`src/rtl/gray_rx.sv`:
```
// gray_rx: Gray-coded counter sample receiver.
// Decodes each valid Gray sample to binary, classifies the step against the
// previously accepted value, and tracks lock with an UNLOCKED/LOCKED/FAULT FSM.
// Pipeline: gray_in/gray_vld are captured at edge N; decoded results, wrap/err
// and the FSM update land at edge N+1.
// Optional feature: define GRAY_RX_ERRCNT_EN to build the saturating err_cnt
// counter; without it err_cnt is tied to zero.
module gray_rx #(
  parameter int unsigned CBITS = 14
) (
  input  logic             clk,
  input  logic             rst,
  input  logic [CBITS-1:0] gray_in,
  input  logic             gray_vld,
  output logic [CBITS-1:0] bin_out,
  output logic             bin_vld,
  output logic             wrap,
  output logic             err,
  output logic             locked,
  output logic [7:0]       err_cnt
);

  localparam int unsigned GOODW = 2;
  localparam int unsigned ECW   = 8;

  // Elaboration-time guard on the supported code width
  if (CBITS < 2 || CBITS > 32) begin : g_bad_cbits
    $error("gray_rx: CBITS must be in 2..32");
  end

  typedef enum logic [1:0] {
    ST_UNLOCKED = 2'd0,
    ST_LOCKED   = 2'd1,
    ST_FAULT    = 2'd2
  } state_e;

  // Input capture stage
  logic [CBITS-1:0] in_gray_q, in_gray_d;
  logic             in_vld_q,  in_vld_d;

  // Decode and step classification
  logic [CBITS-1:0] dec_c;
  logic [CBITS-1:0] prev_inc_c;
  logic             inc_c;
  logic             stall_c;
  logic             bad_c;
  logic             prev_all_ones_c;

  // FSM and datapath state
  state_e           state_q, state_d;
  logic [GOODW-1:0] good_q,  good_d;
  logic [CBITS-1:0] prev_q,  prev_d;

  // Registered outputs
  logic [CBITS-1:0] bin_out_q, bin_out_d;
  logic             bin_vld_q, bin_vld_d;
  logic             wrap_q,    wrap_d;
  logic             err_q,     err_d;
  logic             locked_q,  locked_d;

  // Capture stage next values; rst clears it so a sample seen during reset is dropped
  always_comb begin
    in_gray_d = gray_in;
    in_vld_d  = gray_vld;
  end

  // Capture stage registers
  always_ff @(posedge clk or posedge rst) begin
    if (rst) begin
      in_gray_q <= '0;
      in_vld_q  <= 1'b0;
    end else begin
      in_gray_q <= in_gray_d;
      in_vld_q  <= in_vld_d;
    end
  end

  // Gray to binary: each binary bit is the XOR of all Gray bits at or above it
  always_comb begin
    dec_c = '0;
    for (int i = 0; i < int'(CBITS); i++) begin
      dec_c[i] = ^(in_gray_q >> i);
    end
  end

  // Step classification relative to the last accepted value (mod 2^CBITS)
  always_comb begin
    prev_inc_c      = prev_q + CBITS'(1);
    inc_c           = (dec_c == prev_inc_c);
    stall_c         = (dec_c == prev_q);
    bad_c           = !inc_c && !stall_c;
    prev_all_ones_c = &prev_q;
  end

  // FSM state register
  always_ff @(posedge clk or posedge rst) begin
    if (rst) begin
      state_q <= ST_UNLOCKED;
    end else begin
      state_q <= state_d;
    end
  end

  // FSM next-state logic; only valid samples move the FSM
  always_comb begin
    state_d = state_q;
    if (in_vld_q) begin
      case (state_q)
        ST_UNLOCKED: state_d = ST_LOCKED;
        ST_LOCKED: begin
          if (bad_c) begin
            state_d = ST_FAULT;
          end
        end
        ST_FAULT: begin
          if (inc_c && (good_q == GOODW'(1))) begin
            state_d = ST_LOCKED;
          end
        end
        default: state_d = ST_UNLOCKED;
      endcase
    end
  end

  // FSM output and datapath next values
  always_comb begin
    bin_out_d = bin_out_q;
    bin_vld_d = 1'b0;
    wrap_d    = 1'b0;
    err_d     = 1'b0;
    prev_d    = prev_q;
    good_d    = good_q;
    locked_d  = (state_d == ST_LOCKED);

    if (in_vld_q) begin
      bin_out_d = dec_c;
      bin_vld_d = 1'b1;
      prev_d    = dec_c;

      case (state_q)
        ST_UNLOCKED: begin
          good_d = '0;
        end
        ST_LOCKED: begin
          if (bad_c) begin
            err_d  = 1'b1;
            good_d = '0;
          end else if (inc_c && prev_all_ones_c) begin
            wrap_d = 1'b1;
          end
        end
        ST_FAULT: begin
          if (inc_c) begin
            // Leaving FAULT resets the run so the next entry starts from zero
            good_d = (good_q == GOODW'(1)) ? '0 : good_q + GOODW'(1);
          end else if (bad_c) begin
            good_d = '0;
          end
        end
        default: begin
          good_d = '0;
        end
      endcase
    end
  end

  // Datapath and output registers
  always_ff @(posedge clk or posedge rst) begin
    if (rst) begin
      bin_out_q <= '0;
      bin_vld_q <= 1'b0;
      wrap_q    <= 1'b0;
      err_q     <= 1'b0;
      locked_q  <= 1'b0;
      prev_q    <= '0;
      good_q    <= '0;
    end else begin
      bin_out_q <= bin_out_d;
      bin_vld_q <= bin_vld_d;
      wrap_q    <= wrap_d;
      err_q     <= err_d;
      locked_q  <= locked_d;
      prev_q    <= prev_d;
      good_q    <= good_d;
    end
  end

  assign bin_out = bin_out_q;
  assign bin_vld = bin_vld_q;
  assign wrap    = wrap_q;
  assign err     = err_q;
  assign locked  = locked_q;

`ifdef GRAY_RX_ERRCNT_EN
  logic [ECW-1:0] err_cnt_q, err_cnt_d;

  // Saturating count of err pulses
  always_comb begin
    err_cnt_d = err_cnt_q;
    if (err_d && (err_cnt_q != {ECW{1'b1}})) begin
      err_cnt_d = err_cnt_q + ECW'(1);
    end
  end

  // Error counter register
  always_ff @(posedge clk or posedge rst) begin
    if (rst) begin
      err_cnt_q <= '0;
    end else begin
      err_cnt_q <= err_cnt_d;
    end
  end

  assign err_cnt = err_cnt_q;
`else
  assign err_cnt = ECW'(0);
`endif

endmodule

```
`config.mk`:
```
export PLATFORM = asap7
export DESIGN_NAME = gray_rx
export DESIGN_NICKNAME = d
export VERILOG_FILES = /design/src/rtl/gray_rx.sv
export SDC_FILE = /design/constraint.sdc
export NUM_CORES = 1
export LEC_CHECK = 0
export BUFFER_PORTS_ARGS = -buffer_cell BUFx2_ASAP7_75t_R
export CAP_MARGIN = 20
export CORE_MARGIN = 1.5
export CORE_UTILIZATION = 63
export CORNER = WC
export CTS_BUF_LIST = BUFx4_ASAP7_75t_R BUFx8_ASAP7_75t_R BUFx16f_ASAP7_75t_R
export DETAILED_ROUTE_END_ITERATION = 6
export PLACE_DENSITY_LB_ADDON = 0.08
export REMOVE_ABC_BUFFERS = 1
export SLEW_MARGIN = 20
export SYNTH_ARGS = -nofsm -noshare
export SYNTH_HDL_FRONTEND = slang
export SYNTH_SLANG_ARGS = --single-unit
```
`constraint.sdc`:
```
# times in ps, capacitances in fF
create_clock -name clk -period 1360 [get_ports clk]
set_clock_uncertainty 10 [all_clocks]
set_input_delay 136 -clock clk [delete_from_list [all_inputs] [get_ports clk]]
set_output_delay 136 -clock clk [all_outputs]
set_load 10 [all_outputs]
```
==> results.toml, run 1 <==
[clock_network]
post_cts_resized = 0
cts.sinks = 37
cts_root_buf = "BUFx4"
cts_setup_buffers = 0
tritoncts = "done"
cts.htree.levels = 2
clk_latency_ps = 81
cts_inserted_buffers = 5
postCtsHoldBufs = 0
path_clk_slew_ps = 35
ctsLongestPathBuffers = 2

[synthesis]
synth_adder_area_share = 0
ys_seq_elements = 37
synth_compound_area_frac = 0.115
yosys.area.top_type = "DFFASRHQNx1"
synth_xor_area_frac = 0.277
yosysUniqueCellTypes = 35
yosys-top-cells-area = "DFFASRHQNx1 35%, XNOR2x2 23%, XOR2x2 4.0%"
synth_comb_area_leader = "XOR/XNOR gates"
syn_area_um2 = 40.0
synth_common_cells = "58 x XNOR2x2, 37 x DFFASRHQNx1, 30 x INVx1"
synth_top_flop_cell = "DFFASRHQNx1"
synth.most_common_cell = "XNOR2x2"
ys_warn_count = 1
synth_top_area_share = 0.350
synthSimpleGateAreaFrac = 0.191
async_flop_share = 1.00
avgSynthCellArea_um2 = 0.147
ys_seq_area_frac = 0.350
netlist_instances = 272

[critical_path]
cp.arrival_ps = 805
worstReg2RegStart = "prev_q[0]$_DFFE_PP0P_"
path_cells = "OR5x1 -> OR5x1 -> OR4x1 -> XNOR2x2 -> AND3x1 -> AND5x1 -> NAND2x1 -> OR5x1 -> NAND3x1"
startpoint = "prev_q[0]$_DFFE_PP0P_"
worstSetupEndpointType = "register"
start_kind = "register"
reg2reg_depth = 9
crit_top_cell = "OR5x1"
cp_slowest_cell = "DFFASRHQNx1"
cp-endpoint = "good_q[0]$_DFFE_PP0P_"
crit_fanout = 8
ff2ff_setup_slack_ps = 596
path_class = "reg2reg"
cpPeakStageDelay_ps = 136
timing.rr.end = "good_q[0]$_DFFE_PP0P_"
crit_required_ps = 1400

[pwr]
p_per_area_nw_per_um2 = 2920
vdd_drop_max_uv = 858
leakagePower_nw = 403
p_comb_frac = 0.634
p_sw_w = 0.0000588
sw_frac_of_total = 0.436
seq_power_share = 0.248
clkPwrFrac = 0.118
internal_power_w = 0.0000756

[grt]
overflow = 0
grt_util_all_layers = 0.0700
grt_max_degree = 38
grt_pass1_wl_mm = 1.10
grt_pass1_vias = 2412

[sta]
holdWs_ps = 41.0
fin_setup_tns_ps = 0
rsz0062_at_grt = "no"
fin_crit_sh = 0.562
worst_slew_pin_slew_ps = 200
period_minus_slack_ps = 764
finalSetupViolCount = 0
max_slew_margin = 0.375
max_freq_mhz = 1310
hold_violations = 0
maxSlewViolCount = 0

[finish]
finalNetCount = 359
ff_latch_area_um2 = 14.0
final_area_um2 = 46.1
multi_input_area_um2 = 23.3
area_delta_synth_final_pct = 15.1
drive_gt1_frac = 0.414
antenna_cells = 0
fill_cells = 346

[route]
drt-initial-drc-count = 19
wire_per_inst_um = 1.69
ant_nets = 0
wl_m4_um = 62
drc = 0
vias_per_cell = 6.24
drt-pass1-iter-count = 4
vias = 2501
wl_m2_um = 235
drt-total-wl_um = 679
wl_m3_um = 362

[place]
port_buffers = 34
gp_congestion = 0.550
dpl.hpwl_um = 538
place_area_um2 = 44.9

[die]
chipWidth_um = 11.0
start_util = 0.644
coreArea_um2 = 62.2
fp.dieH_um = 11.0
io_pins = 43
dieArea_um2 = 120
placementRows = 29

[worst_hold_path]
hp-class = "in2reg"

[job]
cap_violations = 0

[status]
status = "complete, no violations"
[sequential cells by signal, summed over array words and instances, names as in the netlist]
register   count
bin_vld        1
state_q        2
in_gray_q     14
prev_q        14
err            1
locked         1
wrap           1
good_q         2
in_vld_q       1
[cells in the final DEF (no fill, tap or decap), types with 2 or more instances in the layout]
| master | netlist | routed |
|---|---|---|
| INVx1 | 30 | 29 |
| DFFASRHQNx1 | 37 | 37 |
| OAI21x1 | 3 | 3 |
| AND5x1 | 3 | 3 |
| OR5x1 | 5 | 5 |
| AOI211x1 | 3 | 3 |
| BUFx4 | 0 | 7 |
| BUFx10 | 0 | 2 |
| NAND2x1 | 18 | 18 |
| TIELOx1 | 1 | 8 |
| OA21x2 | 11 | 11 |
| OR2x2 | 2 | 2 |
| NAND3x1 | 5 | 5 |
| OR4x1 | 3 | 3 |
| XOR2x2 | 10 | 10 |
| OR3x1 | 15 | 15 |
| NOR2x1 | 6 | 6 |
| TIEHIx1 | 1 | 37 |
| BUFx2 | 14 | 35 |
| AND2x2 | 10 | 10 |
| AO21x1 | 12 | 12 |
| AND3x1 | 9 | 9 |
| XNOR2x2 | 58 | 58 |
[worst min-delay path by stage]
stage                     cells past startpoint                      to                   from  slack (ps)
final                                         1  in_gray_q[5]$_DFF_PP0_             gray_in[5]          41
after global routing                          1  in_gray_q[6]$_DFF_PP0_             gray_in[6]          36
after CTS                                     1  in_gray_q[5]$_DFF_PP0_             gray_in[5]          40
after detailed placement                      1   good_q[1]$_DFFE_PP0P_  good_q[1]$_DFFE_PP0P_          75
after global placement                        1   good_q[1]$_DFFE_PP0P_  good_q[1]$_DFFE_PP0P_          74
after floorplan                               1   good_q[1]$_DFFE_PP0P_  good_q[1]$_DFFE_PP0P_          70
[area by class of cell]
class / instances / share of cell area
Clock buffer: 7 / 0.0155
Clock inverter: 1 / 0.00190
Sequential cell: 37 / 0.304
Multi-Input combinational cell: 186 / 0.506
Timing Repair Buffer: 37 / 0.0642
Tie cell: 45 / 0.0427
Tap cell: 58 / 0.0367
Inverter: 30 / 0.0288
[power by group through the flow]
stage                     clock [W]  combinational (W)  sequential, W
after detailed placement          0          0.0000851      0.0000341
after global placement            0          0.0000844      0.0000339
after floorplan                   0          0.0000755      0.0000332
final                     0.0000159          0.0000854      0.0000335
after global routing      0.0000170          0.0000884      0.0000340
after CTS                 0.0000160          0.0000853      0.0000335
[stage by stage]
step	util	setup WS [ps]	std cells	total power, W
2_1_floorplan	-	627	298	0.000109
3_3_place_gp	0.722	610	391	0.000118
3_5_place_dp	0.722	601	391	0.000119
4_1_cts	0.735	596	399	0.000135
5_1_grt	0.742	581	401	0.000139
6_report	0.742	596	401	0.000135
[layer usage]
metal | share of wire | vias up | GRT usage
M6 | 0 | 0 | 0
M2 | 0.35 | 1378 | 0.135
M4 | 0.091 | 23 | 0.0269
M1 | - | 975 | -
M5 | 0.028 | 0 | 0.0214
M3 | 0.53 | 125 | 0.155
M7 | 0 | - | 0
[critical path, delay by kind of cell (launching register included)]
kind	cells	cell delay [ps]
xor+xnor	1	52
flops	1	136
simple gates	8	533
[kinds of logic after synthesis]
| family | Yosys count |
|---|---|
| other | 2 |
| and+or+nand+nor | 79 |
| DFF | 37 |
| xor gates and xnor gates | 69 |
| buffers and inverters | 47 |
| AOI/OAI and AO/OA | 38 |
(Power assumes the default switching activity.)
==> run 2, diff against run 1 <==
CORE_UTILIZATION = 58   (was 63)
clock period = 782 ps   (was 1360 ps; I/O delays follow)
==> results.toml, run 2 (synthesis results as in run 1) <==
[place]
gp_congestion = 0.531
dpl.hpwl_um = 525
place_area_um2 = 45.2
pre_cts_slack_ps = 56.0
port_buffers = 34

[clock_network]
cts_root_buf = "BUFx4"
clk_latency_ps = 80
cts.sinks = 37
cts_setup_buffers = 0
cts_inserted_buffers = 5
post_cts_resized = 0
ctsLongestPathBuffers = 2
postCtsHoldBufs = 15
path_clk_slew_ps = 34
tritoncts = "done"
cts.htree.levels = 2

[sta]
maxSlewViolCount = 0
hold_violations = 0
rsz0062_at_grt = "no"
fin_crit_sh = 0.941
fin_setup_tns_ps = 0
max_freq_mhz = 1360
worst_slew_pin_slew_ps = 215
holdWs_ps = 10.1
layout_setup_ws_ps = 46.1
finalSetupViolCount = 0
max_slew_margin = 0.328
period_minus_slack_ps = 736

[route]
drt-pass1-iter-count = 3
drt-total-wl_um = 663
highest_layer = "M5"
ant_nets = 0
wl_m4_um = 57
wl_m3_um = 337
vias_per_cell = 5.96
vias = 2519
wl_m2_um = 248
drc = 0
drt-initial-drc-count = 48
wire_per_inst_um = 1.57

[die]
io_pins = 43
chipWidth_um = 11.3
fp.dieH_um = 11.3
placementRows = 30
coreArea_um2 = 66.9
start_util = 0.598
dieArea_um2 = 128

[pwr]
seq_power_share = 0.235
clkPwrFrac = 0.127
p_sw_w = 0.000102
sw_frac_of_total = 0.427
p_comb_frac = 0.637
vdd_drop_max_uv = 1390
internal_power_w = 0.000136
p_per_area_nw_per_um2 = 5000
leakagePower_nw = 424

[finish]
layout_commonest_cell = "XNOR2x2"
final_area_um2 = 47.7
drive_gt1_frac = 0.446
finalNetCount = 379
mostFrequentLayoutCells = "58 x XNOR2x2, 55 x BUFx2, 37 x DFFASRHQNx1, 37 x TIEHIx1, 29 x INVx1"
antenna_cells = 0
biggestRegsByFlops = "in_gray_q: 14 flops, prev_q: 14 flops"
area_delta_synth_final_pct = 19.1

[grt]
grt_pass1_wl_mm = 1.08
grt_pass1_vias = 2491
grt_max_degree = 38
grt_util_all_layers = 0.0662
overflow = 0

[job]
cap_violations = 0

[critical_path]
start_kind = "register"
cp.arrival_ps = 775
crit_required_ps = 821
crit_fanout = 8
path_class = "reg2reg"
worstSetupEndpointType = "register"

[worst_hold_path]
hp-class = "in2reg"

[status]
status = "complete, no violations"
run 2: stage by stage:
stage / util / std cells / total power [W]
final: 0.712 / 423 / 0.000238
after floorplan: - / 298 / 0.000189
after CTS: 0.706 / 420 / 0.000239
after detailed placement: 0.676 / 397 / 0.000208
after global placement: 0.676 / 397 / 0.000207
after global routing: 0.712 / 423 / 0.000247
run 2: area by class of cell:
class / count / area [um^2]
Clock inverter: 1 / 0.0583
Inverter: 30 / 1.33
Sequential cell: 37 / 14.0
Multi-Input combinational cell: 186 / 23.3
Fill cell: 375 / 19.2
Clock buffer: 7 / 0.860
Tap cell: 60 / 1.75
Tie cell: 45 / 1.97
Timing Repair Buffer: 57 / 4.36
run 2: worst paths after layout:
check                                              from                       to  slack [ps]  depth (start not counted)
worst min-delay path                        gray_in[13]  in_gray_q[13]$_DFF_PP0_          10                          2
worst min register to register    good_q[1]$_DFFE_PP0P_    good_q[1]$_DFFE_PP0P_          74                          1
min in group asynchronous                           rst   in_gray_q[9]$_DFF_PP0_          21                          3
worst max register to register  in_gray_q[12]$_DFF_PP0_    good_q[0]$_DFFE_PP0P_          46                          9
max in group asynchronous                           rst    prev_q[4]$_DFFE_PP0P_         611                          5
worst max-delay path            in_gray_q[12]$_DFF_PP0_    good_q[0]$_DFFE_PP0P_          46                          9
run 2: metal layers:
metal,vias up,track usage
M7,-,0
M6,0,0
M5,0,0.0195
M4,21,0.0275
M3,107,0.143
M2,1376,0.132
M1,1015,-
run 2: critical path, cell delays in order, from the launching register on:
cell,delay [ps]
DFFASRHQNx1,119
XOR2x2,73
XNOR2x2,71
XNOR2x2,72
XNOR2x2,81
XNOR2x2,59
XNOR2x2,56
OR4x1,76
OR3x1,57
NAND3x1,27
run 2: power groups by stage:
stage | Combinational [W] | Clock (W) | Sequential (W)
after floorplan | 0.000131 | 0 | 0.0000577
after global placement | 0.000150 | 0 | 0.0000571
after detailed placement | 0.000150 | 0 | 0.0000572
after CTS | 0.000152 | 0.0000307 | 0.0000563
after global routing | 0.000158 | 0.0000322 | 0.0000569
final | 0.000152 | 0.0000303 | 0.0000561
==> run 3, diff against run 2 <==
CELL_PAD_IN_SITES_DETAIL_PLACEMENT = 0   (was unset)
CELL_PAD_IN_SITES_GLOBAL_PLACEMENT = 1   (was unset)
CORE_UTILIZATION = 47   (was 58)
==> results.toml, run 3 (synthesis results as in run 1) <==
[finish]
fill_cells = 473
antenna_cells = 0
area_delta_synth_final_pct = 19.8
mostFrequentLayoutCells = "58 x XNOR2x2, 57 x BUFx2, 37 x DFFASRHQNx1, 37 x TIEHIx1, 29 x INVx1"
post-route-util = 0.586
drive_gt1_frac = 0.449
biggestRegsByFlops = "in_gray_q: 14 flops, prev_q: 14 flops"
layout_commonest_cell = "XNOR2x2"
finalNetCount = 381
layoutNonFillerInstCount = 431

[pwr]
vdd_drop_max_uv = 1210
leakagePower_nw = 425
clkPwrFrac = 0.119
sw_frac_of_total = 0.428
power_w = 0.000237
p_comb_frac = 0.649
internal_power_w = 0.000135
p_per_area_nw_per_um2 = 4950
p_sw_w = 0.000102
seq_power_share = 0.232

[clock_network]
post_cts_resized = 0
cts_setup_buffers = 0
cts_inserted_buffers = 5
tritoncts = "done"
cts.htree.levels = 2
clk_latency_ps = 79
cts.sinks = 37
postCtsHoldBufs = 15
cts_root_buf = "BUFx4"
path_clk_slew_ps = 32
ctsLongestPathBuffers = 2

[critical_path]
crit_required_ps = 822
reg2reg_depth = 9
cp.arrival_ps = 771
startpoint = "in_gray_q[12]$_DFF_PP0_"
path_class = "reg2reg"
worstSetupEndpointType = "register"
crit_fanout = 8
worstReg2RegStart = "in_gray_q[12]$_DFF_PP0_"
cp_slowest_cell = "DFFASRHQNx1"
timing.rr.end = "good_q[0]$_DFFE_PP0P_"
cpPeakStageDelay_ps = 119
ff2ff_setup_slack_ps = 50
path_cells = "XOR2x2 -> XNOR2x2 -> XNOR2x2 -> XNOR2x2 -> XNOR2x2 -> XNOR2x2 -> OR4x1 -> OR3x1 -> NAND3x1"
start_kind = "register"
crit_top_cell = "XNOR2x2"

[route]
wl_m3_um = 348
drt-initial-drc-count = 54
vias_per_cell = 5.86
wire_per_inst_um = 1.61
ant_nets = 0
vias = 2526
wl_m2_um = 281
drt-total-wl_um = 693
wl_m4_um = 42
drc = 0
drt-pass1-iter-count = 2

[place]
gp_congestion = 0.503
port_buffers = 34
dpl.hpwl_um = 553
dp.cells = 405

[sta]
holdWs_ps = 11.4
hold_violations = 0
finalSetupViolCount = 0
max_slew_margin = 0.394
period_minus_slack_ps = 732
rsz0062_at_grt = "no"
maxSlewViolCount = 0
worst_slew_pin_slew_ps = 194
fin_crit_sh = 0.936
max_freq_mhz = 1370
fin_setup_tns_ps = 0

[die]
io_pins = 43
fp.dieH_um = 12.2
chipWidth_um = 12.2
dieArea_um2 = 150
start_util = 0.489
placementRows = 33
coreArea_um2 = 81.8

[worst_hold_path]
hp-class = "in2reg"
hold_path_depth = 2
worst_hold_path.endpoint = "in_vld_q$_DFF_PP0_"
hold_start = "gray_vld"

[grt]
grt_max_degree = 38
overflow = 0
grt_pass1_vias = 2469
grt_pass1_wl_mm = 1.14
grt_util_all_layers = 0.0584

[status]
status = "complete, no violations"

[job]
cap_violations = 0
## run 3: changes by cell type in the layout (fill, tap and decap cells not counted)
| cell | change |
|---|---|
| BUFx4 | +3 |
| BUFx2 | +2 |
| BUFx8 | -2 |
| BUFx10 | +1 |
| BUFx6f | -1 |
| INVx2 | -1 |
## run 3: layout make-up
cell class / count / area (um^2) / share of cell area
tie: 45 / 1.97 / 0.0410
tap: 66 / 1.92 / 0.0401
timing repair buffer: 59 / 4.56 / 0.0952
sequential: 37 / 14.0 / 0.292
inverter: 30 / 1.33 / 0.0277
multi-input combinational: 186 / 23.3 / 0.486
clock buffer: 8 / 0.816 / 0.0170
## run 3: power groups by stage
stage | registers (W) | clock network, W | logic [W]
floorplan | 0.0000577 | 0 | 0.000131
global placement | 0.0000561 | 0 | 0.000153
detailed placement | 0.0000559 | 0 | 0.000153
CTS | 0.0000551 | 0.0000291 | 0.000154
global route | 0.0000558 | 0.0000305 | 0.000161
finish | 0.0000551 | 0.0000282 | 0.000154
## run 3: how the worst max path moves through the flow
| stage | to | slack, ps |
|---|---|---|
| floorplan | good_q[0]$_DFFE_PP0P_ | 49 |
| global placement | good_q[0]$_DFFE_PP0P_ | 65 |
| detailed placement | good_q[0]$_DFFE_PP0P_ | 54 |
| CTS | good_q[0]$_DFFE_PP0P_ | 51 |
| global route | good_q[0]$_DFFE_PP0P_ | 32 |
| finish | good_q[0]$_DFFE_PP0P_ | 50 |
## run 3: through the flow
stage          worst slack [ps]  area (um^2)
2_1_floorplan              48.6         40.6
4_1_cts                    51.0         47.5
6_report                   50.1         48.0
5_1_grt                    31.7         48.0
3_5_place_dp               53.8         45.6
3_3_place_gp               65.2         45.6
## run 3: critical path: cells and delay by family (launching register included)
family | cells | cell delay [ps]
xor+xnor | 6 | 410
simple gates | 3 | 159
flops | 1 | 119
## run 3: per-layer routing
layer,part of all wire,GRT usage
M6,0,0
M7,0,0
M3,0.50,0.124
M5,0.027,0.0145
M2,0.41,0.124
M4,0.061,0.0199
